File: config.mk
export PLATFORM = ihp-sg13g2
export DESIGN_NAME = fifo_stream_reader
export DESIGN_NICKNAME = d
export VERILOG_FILES = /design/src/rtl/fifo_rd_pkg.sv /design/src/rtl/stream_buf2.sv /design/src/rtl/fifo_stream_reader.sv
export SDC_FILE = /design/constraint.sdc
export NUM_CORES = 1
export LEC_CHECK = 0
export BUFFER_PORTS_ARGS = -buffer_cell sg13g2_buf_1
export CAP_MARGIN = 20
export CORE_MARGIN = 20
export CORE_UTILIZATION = 55
export DETAILED_ROUTE_END_ITERATION = 6
export PLACE_DENSITY = 0.78
export SLEW_MARGIN = 20
export SYNTH_ARGS = -nofsm -noshare
export SYNTH_HDL_FRONTEND = slang
export SYNTH_HIERARCHICAL = 1
export SYNTH_SLANG_ARGS = --single-unit
File: constraint.sdc
create_clock -name clk -period 1.98 [get_ports clk]
set_input_delay 0.099 -clock clk [delete_from_list [all_inputs] [get_ports clk]]
set_output_delay 0.099 -clock clk [all_outputs]
set_load 0.05 [all_outputs]
File: src/rtl/fifo_rd_pkg.sv
// Package for the FIFO read-side stream controller.
// Holds the output buffer depth, the occupancy type and the occupancy
// update helper shared by the top level and the buffer.
package fifo_rd_pkg;

    localparam int BUF_DEPTH = 2;

    typedef logic [1:0] occ_t;

    // Next occupancy after an optional push and an optional pop.
    // The read issue rule keeps the result within 0..BUF_DEPTH.
    function automatic occ_t occ_next(input occ_t occ, input logic push, input logic pop);
        return occ_t'(occ + occ_t'(push) - occ_t'(pop));
    endfunction

endpackage

File: src/rtl/stream_buf2.sv
// Two-entry in-order register buffer.
// Ports:
//   clk_i   - clock, rising edge
//   rst_i   - synchronous active-high reset
//   push_i  - write data_i into the tail this cycle
//   pop_i   - drop the head this cycle (only while occ_o != 0)
//   data_i  - word to push
//   occ_o   - number of valid entries (0..2), registered
//   head_o  - head entry, zero when empty, registered
module stream_buf2
    import fifo_rd_pkg::*;
#(
    parameter int WIDTH = 8
) (
    input  logic             clk_i,
    input  logic             rst_i,
    input  logic             push_i,
    input  logic             pop_i,
    input  logic [WIDTH-1:0] data_i,
    output occ_t             occ_o,
    output logic [WIDTH-1:0] head_o
);

    logic [WIDTH-1:0] e0_q, e0_d;
    logic [WIDTH-1:0] e1_q, e1_d;
    occ_t             occ_q, occ_d;

    // Next-state for the two entries; entry 0 is always the head and is
    // zeroed whenever the buffer drains so the head reads 0 when empty.
    always_comb begin
        e0_d  = e0_q;
        e1_d  = e1_q;
        occ_d = occ_next(occ_q, push_i, pop_i);
        case ({push_i, pop_i})
            2'b10: begin
                if (occ_q == 2'd0) begin
                    e0_d = data_i;
                end else begin
                    e1_d = data_i;
                end
            end
            2'b01: begin
                if (occ_q == occ_t'(BUF_DEPTH)) begin
                    e0_d = e1_q;
                end else begin
                    e0_d = {WIDTH{1'b0}};
                end
                e1_d = {WIDTH{1'b0}};
            end
            2'b11: begin
                // Head advances and the new word lands behind it.
                if (occ_q == occ_t'(BUF_DEPTH)) begin
                    e0_d = e1_q;
                    e1_d = data_i;
                end else begin
                    e0_d = data_i;
                    e1_d = {WIDTH{1'b0}};
                end
            end
            default: begin
                e0_d = e0_q;
                e1_d = e1_q;
            end
        endcase
    end

    // Buffer state registers.
    always_ff @(posedge clk_i) begin
        if (rst_i) begin
            e0_q  <= {WIDTH{1'b0}};
            e1_q  <= {WIDTH{1'b0}};
            occ_q <= 2'd0;
        end else begin
            e0_q  <= e0_d;
            e1_q  <= e1_d;
            occ_q <= occ_d;
        end
    end

    assign occ_o  = occ_q;
    assign head_o = e0_q;

endmodule

File: src/rtl/fifo_stream_reader.sv
// Drains a fifo through read_en/data_out/empty and presents the words as a
// valid/ready stream at one word per clock, hiding the fifo's one-cycle
// read latency behind a two-entry buffer. Counts delivered words.
// Ports:
//   clk, rst        - clock and synchronous active-high reset
//   fifo_empty      - fifo empty flag
//   fifo_data_out   - fifo read data, valid the cycle after a read
//   fifo_read_en    - fifo read strobe (combinational)
//   out_valid       - stream valid (buffer non-empty)
//   out_ready       - stream ready from the consumer
//   out_data        - stream data (buffer head, 0 when empty)
//   word_count      - words accepted downstream, wrapping
module fifo_stream_reader
    import fifo_rd_pkg::*;
#(
    parameter int WIDTH = 8,
    parameter int CNT_W = 16
) (
    input  logic             clk,
    input  logic             rst,
    input  logic             fifo_empty,
    input  logic [WIDTH-1:0] fifo_data_out,
    output logic             fifo_read_en,
    output logic             out_valid,
    input  logic             out_ready,
    output logic [WIDTH-1:0] out_data,
    output logic [CNT_W-1:0] word_count
);

    occ_t             occ_s;
    logic             pop_s;
    logic [2:0]       budget_s;
    logic             inflight_q, inflight_d;
    logic [CNT_W-1:0] word_count_q, word_count_d;

    assign pop_s = out_valid & out_ready;

    // Slots committed after this cycle: held words plus the word in flight,
    // less the one leaving now. A new read is only issued if it will fit.
    assign budget_s     = {1'b0, occ_s} + {2'b00, inflight_q} - {2'b00, pop_s};
    assign fifo_read_en = !rst & !fifo_empty & (budget_s < 3'd2);

    // Next-state for the in-flight flag and the delivered-word counter.
    always_comb begin
        inflight_d = fifo_read_en;
        if (pop_s) begin
            word_count_d = word_count_q + {{(CNT_W-1){1'b0}}, 1'b1};
        end else begin
            word_count_d = word_count_q;
        end
    end

    // In-flight flag and counter registers; clearing inflight on reset
    // discards any word the fifo returns just after reset.
    always_ff @(posedge clk) begin
        if (rst) begin
            inflight_q   <= 1'b0;
            word_count_q <= {CNT_W{1'b0}};
        end else begin
            inflight_q   <= inflight_d;
            word_count_q <= word_count_d;
        end
    end

    stream_buf2 #(
        .WIDTH (WIDTH)
    ) u_buf (
        .clk_i  (clk),
        .rst_i  (rst),
        .push_i (inflight_q),
        .pop_i  (pop_s),
        .data_i (fifo_data_out),
        .occ_o  (occ_s),
        .head_o (out_data)
    );

    assign out_valid  = (occ_s != 2'd0);
    assign word_count = word_count_q;

endmodule

==> metrics, run 1 <==
outcome=finished, final reports clean; first drt pass iteration count=4; HPWL after detailed placement=roughly 4.3 mm; Final WS setup=0.485 ns; reg-to-reg slack, setup=between 0.4 and 0.5 ns; Syn Area/Cell=17.2 µm²; register area share after synthesis=between 50% and 60%; Lkg Pwr=roughly 120 nW; routed wl Metal3=2.40 mm; Clock Sinks=35; Metal4 wire len=151 µm; Well Taps=0; DR iter-0 viols=between 80 and 90; Yosys Warn Count=4; post-layout minimum cycle time=approximately 1.5 ns; Post-CTS Setup Repair Bufs=0; most common cell after layout, fill and taps aside=buf_1; die width=roughly 120 µm; worst vdd ir=5560 µV; crit start category=flip-flop; worst hold-check path type=in -> reg; initial antenna violation count=0; Crit. End Element=flip-flop; hold slack=0.0155 ns; DR DRC count=0; Layout Cells excl Fill=about 280; Data arrival, critical path=around 1.6 ns; crit-path max FO=8; relative slew slack=between 80% and 90%; Synth Register Bits=35; vias in the first global route=1515; TritonCTS Buffers=9; Metal2 wire length=2.93 mm; Final ANT Viol Nets=0; count of hold-fix buffers inserted at cts=0; ys flop type=dfrbpq_1; chip height=117 µm; post-CTS sizing=0; Max Clk Rate=around 670 MHz; Distinct cells, synth=28; pre-CTS setup slack=0.519 ns; Post-Syn Instances=192; Syn Std Cell Area=roughly 3300 µm²; Overflow after GRT=0; global router's overall resource usage=5.74%; Max-cap violations=0; Slew Limit Fails=0; placed cells=~260; clk_skew=0.00535 ns; setup total negative slack=0 ns; Skew-Pair Late Insertion Delay=between 0.2 and 0.25 ns; Bufs on Longest Clock Path=2; max layer used=Metal4; port buffer count=37; vias=~1500; CTS tree=done; IO Pins=38; number of H-tree levels=3; Total Nets Final=286; share of post-route cells with drive strength above 1=4.69%; Core ar.=5550 µm²; Initial Util=about three fifths; fin util=between 70% and 80%; highest-count cells in the layout ignoring fill and taps=buf_1, dfrbpq_1, tiehi, o21ai_1, inv_1; final setup fails=0; WL per Instance=19.8 µm; ANT cells=0; Period Utilization, post-route=around three quarters; Std-Cell Rows=19; Least-Margin Pin Slew=0.357 ns; die footprint=13800 µm²; Reg clk slew, reported paths=roughly 0.04 ns; RSZ-0062 raised after global routing=false; root buf cell=buf_4; Via density=~5.4; PD cells=roughly 470 nW/µm²; Setup CP Type=reg -> reg; final hold violations=0; max-fanout violation count=0; first-pass GRT wire length=slightly below 9 mm; pin count of the biggest net entering global routing=9; CP required=2.06 ns; total wire length=between 5 and 6 mm; P&R area growth vs syn=18.7%; routability cong.=about 0.52
-- cell families (layout without fill, tap and decap cells) --
| kind of cell | Yosys count | count (layout) | share of synthesized area (%) |
|---|---|---|---|
| flops | 35 | 35 | 52.0 |
| other cells | 2 | 35 | 0.440 |
| compound gates | 43 | 43 | 13.6 |
| buf+inv | 26 | 78 | 6.49 |
| simple gates | 68 | 68 | 19.2 |
| mux | 4 | 4 | 2.20 |
| xor+xnor | 14 | 14 | 6.16 |
-- power by group --
group	internal (mW)	switching, mW
clock	0.174	0.163
sequential	1.07	0.0392
combinational	0.127	0.278
-- worst paths after layout --
path | startpoint | end | depth (start not counted)
max | u_buf/occ_o[0] | u_buf/head_o[1] | 6
max reg2reg | u_buf/occ_o[0] | u_buf/head_o[1] | 6
min | fifo_empty | inflight_q | 2
min reg2reg | u_buf/e1_q[6] | u_buf/e1_q[6] | 2
-- final cells by class --
class / instances / area (µm²)
multi-input combinational: 129 / 1360
fill: 272 / 1630
timing repair buffer: 47 / 341
sequential: 35 / 1710
clock inverter: 5 / 27.2
inverter: 17 / 92.5
clock buffer: 9 / 131
tie: 35 / 254
-- sequential cells by signal, indices dropped and copies added (netlist names) --
register and cells:
inflight_q 1, u_buf/e1_q 8, u_buf/head_o 8, u_buf/occ_o 2
word_count 16
-- synthesized netlist by cell type (3+ instances only) --
| master | count | area [µm²] |
|---|---|---|
| o21ai_1 | 22 | 200 |
| a22oi_1 | 8 | 86.8 |
| nor2_1 | 19 | 138 |
| buf_1 | 5 | 36.3 |
| xnor2_1 | 12 | 174 |
| buf_8 | 3 | 70.8 |
| and2_1 | 4 | 36.3 |
| nor4_1 | 5 | 54.4 |
| dfrbpq_1 | 35 | 1710 |
| inv_1 | 17 | 92.5 |
| nand2_1 | 7 | 50.8 |
| a21oi_1 | 5 | 45.4 |
| nor3_1 | 5 | 45.4 |
| a221oi_1 | 8 | 116 |
| mux2_1 | 4 | 72.6 |
| nand3_1 | 10 | 90.7 |
| nor2b_1 | 3 | 27.2 |
-- worst max-delay path, stage by stage (launching register included) --
cell and delay (ns):
dfrbpq_1 0.25, o21ai_1 0.22, inv_1 0.16, buf_1 0.18, nand3b_1 0.31, o21ai_1 0.17
a221oi_1 0.06
-- stage by stage --
stage	power [mW]	cell area [µm²]
global route	1.94	3920
floorplan	1.47	3540
global placement	1.52	3760
CTS	1.87	3920
finish	1.86	3920
detailed placement	1.53	3760
-- per-layer routing --
layer | track usage, % | vias up
Metal2 | 14.8 | 626
Metal1 | - | 831
Metal3 | 8.94 | 30
Metal4 | 0 | 0
Metal5 | 0 | -
Note: power is estimated with default switching activity, not from simulation.
==> run 2: changes to the inputs <==
- clock period: 1.98 -> 1.4 ns (I/O delays scaled with it)
==> run 2 against run 1 <==
Net effect:
- register-to-register slack worse by 0.28 ns
- clock-buffer cell count unchanged
- sequential power up 41%
- clock power up 42%
- flip-flop and latch count unchanged
- largest power group unchanged
- routed wire length down 2.8%
==> metrics, run 2 (synthesis results as in run 1) <==
first drt pass iteration count=4 (unchanged); Reg clk slew, reported paths=0.04 ns (about the same); TritonCTS Buffers=9 (unchanged); Most Frequent Cell on Critical Path=inv_1; DR DRC count=0 (unchanged); Final ANT Viol Nets=0 (unchanged); final hold violations=0 (unchanged); ANT cells=0 (unchanged); vias=1454 (-2.2%); HPWL after detailed placement=4.25 mm (-2.2%); relative slew slack=87.5% (+1.8 points); Period Utilization, post-route=85.2% (+9.6 points); Well Taps=0 (unchanged); DR iter-0 viols=57 (-31%); die footprint=13800 µm² (unchanged); Overflow after GRT=0 (unchanged); clk_skew=0.00733 ns (+0.00198 ns); Bufs on Longest Clock Path=2 (unchanged); post-layout minimum cycle time=1.19 ns (-0.303 ns); Std-Cell Rows=19 (unchanged); Lkg Pwr=115 nW (-1.3%); worst vdd ir=4990 µV (-10%); Least-Margin Pin Slew=0.313 ns (-0.0443 ns); outcome=finished, final reports clean; die width=117 µm (unchanged); Data arrival, critical path=1.27 ns (-0.31 ns); global router's overall resource usage=5.55% (-0.19 points); PD cells=669 nW/µm² (+41%); RSZ-0062 raised after global routing=false; Largest register FFs=16 (unchanged); highest-count cells in the layout ignoring fill and taps=buf_1, dfrbpq_1, tiehi, o21ai_1, inv_1; max-fanout violation count=0 (unchanged); crit-path max FO=8 (unchanged); IO Pins=38 (unchanged); Critical Path Max Stage Delay=0.22 ns (-0.09 ns); Core ar.=5550 µm² (unchanged); Setup CP Type=reg -> reg; vias in the first global route=1504 (-0.73%); chip height=117 µm (unchanged); routability cong.=0.522 (about the same); CP max stage cell=dfrbpq_1; most common cell after layout, fill and taps aside=buf_1; Final WS setup=0.208 ns (-0.277 ns); Total Nets Final=291 (+1.7%); Initial Util=59.5% (unchanged); Hold Path End=u_buf/occ_o[0]; pre-CTS setup slack=0.232 ns (-0.287 ns); worst flop-to-flop path endpoint=u_buf/head_o[5]; share of post-route cells with drive strength above 1=4.61% (-0.083 points); P&R area growth vs syn=20.1%; CP required=1.47 ns (-0.59 ns); hold slack=0.0441 ns (+0.0286 ns); initial antenna violation count=0 (unchanged); R2R depth=6 (unchanged); Max-cap violations=0 (unchanged); WL per Instance=18.9 µm (-4.5%); worst hold-check path type=in -> reg; critical-path cell list=o21ai_1, inv_1, buf_1, inv_1, a22oi_1, a221oi_1; hold depth=2 (unchanged); instance area at placement=3790 µm² (+0.77%); final setup fails=0 (unchanged); Skew-Pair Late Insertion Delay=0.23 ns (about the same); setup total negative slack=0 ns (unchanged); CTS tree=done; reg-to-reg slack, setup=0.21 ns (-0.28 ns); Final Cell Area=3960 µm² (+1.2%); number of H-tree levels=3 (unchanged); pin count of the biggest net entering global routing=9 (unchanged); root buf cell=buf_4; Crit. End Element=flip-flop; Slew Limit Fails=0 (unchanged); Clock Sinks=35 (unchanged); crit start category=flip-flop; first-pass GRT wire length=8.62 mm (-3.0%); port buffer count=37 (unchanged); Via density=5.16 (-4.0%); total wire length=5.33 mm (-2.8%); Post-CTS Setup Repair Bufs=0 (unchanged); hold path start=rst; Max Clk Rate=839 MHz (+25%); FF-to-FF Start=u_buf/occ_o[1]; post-CTS sizing=0 (unchanged)
==> run 2: cell types whose count changed in the layout (fill, tap and decap cells not counted), sizes merged <==
cell,delta
dlygate4sd3,+1
buf,+4
==> run 2: per-stage QoR <==
stage | util, % | power [mW] | instances
5_1_grt | 71.4 | 2.76 | 282
4_1_cts | 71.4 | 2.66 | 282
3_5_place_dp | 68.3 | 2.18 | 267
6_report | 71.4 | 2.65 | 282
3_3_place_gp | 68.3 | 2.16 | 267
2_1_floorplan | - | 2.08 | 225
==> run 2: report_power, final <==
part | total (mW) | internal, mW | switching (mW)
Combinational | 0.599 | 0.190 | 0.409
Sequential | 1.57 | 1.52 | 0.0521
Clock | 0.479 | 0.246 | 0.233
==> run 2: worst max-delay path by stage <==
stage	start	end	depth (start not counted)
finish	u_buf/occ_o[1]	u_buf/head_o[5]	6
CTS	u_buf/occ_o[1]	u_buf/head_o[5]	6
floorplan	word_count[4]	word_count[15]	4
detailed placement	u_buf/occ_o[1]	u_buf/head_o[5]	6
global placement	u_buf/occ_o[1]	u_buf/head_o[6]	6
global route	u_buf/occ_o[1]	u_buf/head_o[7]	6
==> run 2: timing repair <==
action,CTS,global route
endpoints found under the hold margin,1,0
hold buffers,1,0
endpoints found under the setup margin,0,0
==> run 2: layout make-up <==
| cell class | count | area, µm² |
|---|---|---|
| sequential | 35 | 1710 |
| fill | 266 | 1590 |
| multi-input combinational | 129 | 1360 |
| timing repair buffer | 52 | 386 |
| tie | 35 | 254 |
| clock buffer | 9 | 131 |
| inverter | 17 | 92.5 |
| clock inverter | 5 | 27.2 |
==> run 2: layer usage <==
| metal | track usage, % | wire length, µm | vias to the layer above |
|---|---|---|---|
| Metal5 | 0 | 0 | - |
| Metal4 | 0 | 20 | 0 |
| Metal3 | 9.41 | 2490 | 10 |
| Metal2 | 13.3 | 2810 | 605 |
| Metal1 | - | - | 839 |
==> run 2: worst max-delay path: cells and delay by family (launching register included) <==
kind | cells | cell delay (ns)
buffers and inverters | 3 | 0.43
AO/OA/AOI/OAI | 3 | 0.41
flip-flops | 1 | 0.22
==> run 3: changes to the inputs <==
- clock period: 1.4 -> 1.32 ns (I/O delays scaled with it)
==> run 3 against run 2 <==
Net effect:
- first-iteration DRC count up 26%
- non-clock buffer count down 1
- sequential share of layout area about the same
- critical path depth decreased by 1
- total power increased by 6.0%
- core utilization barely moved
- cell area hardly changed
- highest routed layer unchanged
- register-to-register slack lost 0.07 ns
- global-route usage grew 0.28 points
- hold slack improved by 0.0068 ns
- clock skew fell by 0.0023 ns
- largest cell class unchanged
- worst setup slack got worse by 0.069 ns
==> metrics, run 3 (synthesis results as in run 1) <==
outcome=finished, final reports clean; Critical Path Max Stage Delay=0.23 ns (about the same); first drt pass iteration count=4 (unchanged); highest-count cells in the layout ignoring fill and taps=buf_1, dfrbpq_1, tiehi, o21ai_1, inv_1; FF/Latch Area=1710 µm² (unchanged); CTS tree=done; final setup fails=0 (unchanged); max-fanout violation count=0 (unchanged); root buf cell=buf_4; Reg clk slew, reported paths=0.04 ns (about the same); port buffer count=37 (unchanged); Period Utilization, post-route=89.5%; routability cong.=0.522 (about the same); Max Clk Rate=847 MHz; Via density=5.34 (+3.6%); number of H-tree levels=3 (unchanged); hold depth=3 (+1); hold path start=fifo_data_out[7]; worst flop-to-flop path endpoint=word_count[9]; worst vdd ir=5260 µV (+5.4%); die width=117 µm (unchanged); Metal2 wire length=2.94 mm (+4.7%); vias=1501 (+3.2%); chip height=117 µm (unchanged); Clock Sinks=35 (unchanged); fin util=71.4% (about the same); Least-Margin Pin Slew=0.303 ns (-0.00923 ns); Data arrival, critical path=1.11 ns (-0.16 ns); Lkg Pwr=111 nW (-3.3%); FF-to-FF Start=u_buf/occ_o[1]; first-pass GRT wire length=8.99 mm (+4.3%); Final Cell Area=3960 µm² (about the same); reg-to-reg slack, setup=0.14 ns (-0.07 ns); Max-cap violations=0 (unchanged); pre-CTS setup slack=0.110 ns (-0.121 ns); ANT cells=0 (unchanged); CP max stage cell=dfrbpq_1; Well Taps=0 (unchanged); crit-path max FO=7 (-1); instance area at placement=3780 µm² (-0.14%); delay-heaviest family, CP=buffers and inverters; P&R area growth vs syn=20.0% (about the same); DR iter-0 viols=72 (+26%); Final ANT Viol Nets=0 (unchanged); Filler cells=279 (+4.9%); CP required=1.25 ns (-0.22 ns); Skew-Pair Late Insertion Delay=0.22 ns (about the same); WL per Instance=19.4 µm (+3.0%); RSZ-0062 raised after global routing=false; CP bufs+invs=2 (-1); Slew Limit Fails=0 (unchanged); Initial Util=59.5% (unchanged); most common cell after layout, fill and taps aside=buf_1; Overflow after GRT=0 (unchanged); Setup CP Type=reg -> out; Hold Path End=u_buf/e1_q[7]; Total Nets Final=290 (-0.34%); Most Frequent Cell on Critical Path=buf_1; TritonCTS Buffers=9 (unchanged); Largest register FFs=16 (unchanged); IO Pins=38 (unchanged); crit start category=flip-flop; clk_skew=0.00505 ns (-0.00228 ns); initial antenna violation count=0 (unchanged); relative slew slack=87.9% (+0.37 points); Multi-input gate area=1360 µm² (unchanged); total wire length=5.46 mm (+2.6%); Core ar.=5550 µm² (unchanged); pin count of the biggest net entering global routing=9 (unchanged); die footprint=13800 µm² (unchanged); PD cells=709 nW/µm² (+6.1%); vias in the first global route=1559 (+3.7%); final hold violations=0 (unchanged); setup total negative slack=0 ns (unchanged); routed wl Metal3=2.40 mm (-3.9%); R2R depth=6 (unchanged); worst hold-check path type=in -> reg; Final WS setup=0.139 ns (-0.0687 ns); Std-Cell Rows=19 (unchanged); critical-path cell list=buf_1, o21ai_1, a21oi_1, nor3_1, buf_1; HPWL after detailed placement=4.36 mm (+2.6%); Bufs on Longest Clock Path=2 (unchanged); global router's overall resource usage=5.83% (+0.28 points); post-layout minimum cycle time=roughly 1.2 ns; Crit. End Element=output pin; share of post-route cells with drive strength above 1=5.69% (+1.1 points); DR DRC count=0 (unchanged); Metal4 wire len=123 µm (+520%)
==> run 3: changes by cell type in the layout (fill, tap and decap cells not counted) <==
cell | previous run | this run
buf_2 | 0 | 1
inv_1 | 22 | 20
buf_1 | 51 | 49
inv_2 | 0 | 2
==> run 3: power by group <==
group | internal [mW] | switching (mW)
registers | 1.61 | 0.0597
clock network | 0.261 | 0.247
logic | 0.202 | 0.427
==> run 3: what timing repair did <==
action                                 CTS  global route
setup buffers                            0             0
setup endpoints to repair                0             4
gates resized for setup                  0             2
hold buffers                             1             0
endpoints found under the hold margin    1             0
==> run 3: cell type report <==
type                       count  area share, %
sequential                    35           43.3
inverter                      17           2.43
clock buffer                   9           3.30
tie                           35           6.41
timing repair buffer          51           9.62
clock inverter                 5          0.687
multi-input combinational    129           34.3
==> run 3: worst max-delay path by stage <==
stage	from	end	slack [ns]	cells past startpoint
after CTS	u_buf/occ_o[1]	u_buf/head_o[0]	0.09	6
after detailed placement	u_buf/occ_o[1]	u_buf/head_o[0]	0.11	6
final	u_buf/occ_o[0]	fifo_read_en	0.14	5
after floorplan	word_count[4]	word_count[15]	0.03	4
after global placement	u_buf/occ_o[1]	word_count[12]	0.19	5
after global routing	u_buf/occ_o[0]	fifo_read_en	0.02	5
==> run 3: per-stage QoR <==
stage                     std cells  hold slack (ns)  power, mW
final                           281           0.0508       2.81
after global routing            281           0.0519       2.93
after CTS                       281           0.0425       2.82
after detailed placement        266            0.201       2.31
after global placement          266            0.204       2.29
after floorplan                 225            0.122       2.20
==> run 3: routing by layer <==
metal / vias to the layer above / share of wire [%] / GRT usage (%)
Metal4: 0 / 2.3 / 0
Metal2: 641 / 54 / 14.7
Metal5: - / 0 / 0
Metal1: 834 / - / -
Metal3: 26 / 44 / 9.30
==> run 3: worst min-delay path, cell delays in order <==
cell	delay, ns
buf_1	0.06
inv_1	0.05
o21ai_1	0.06
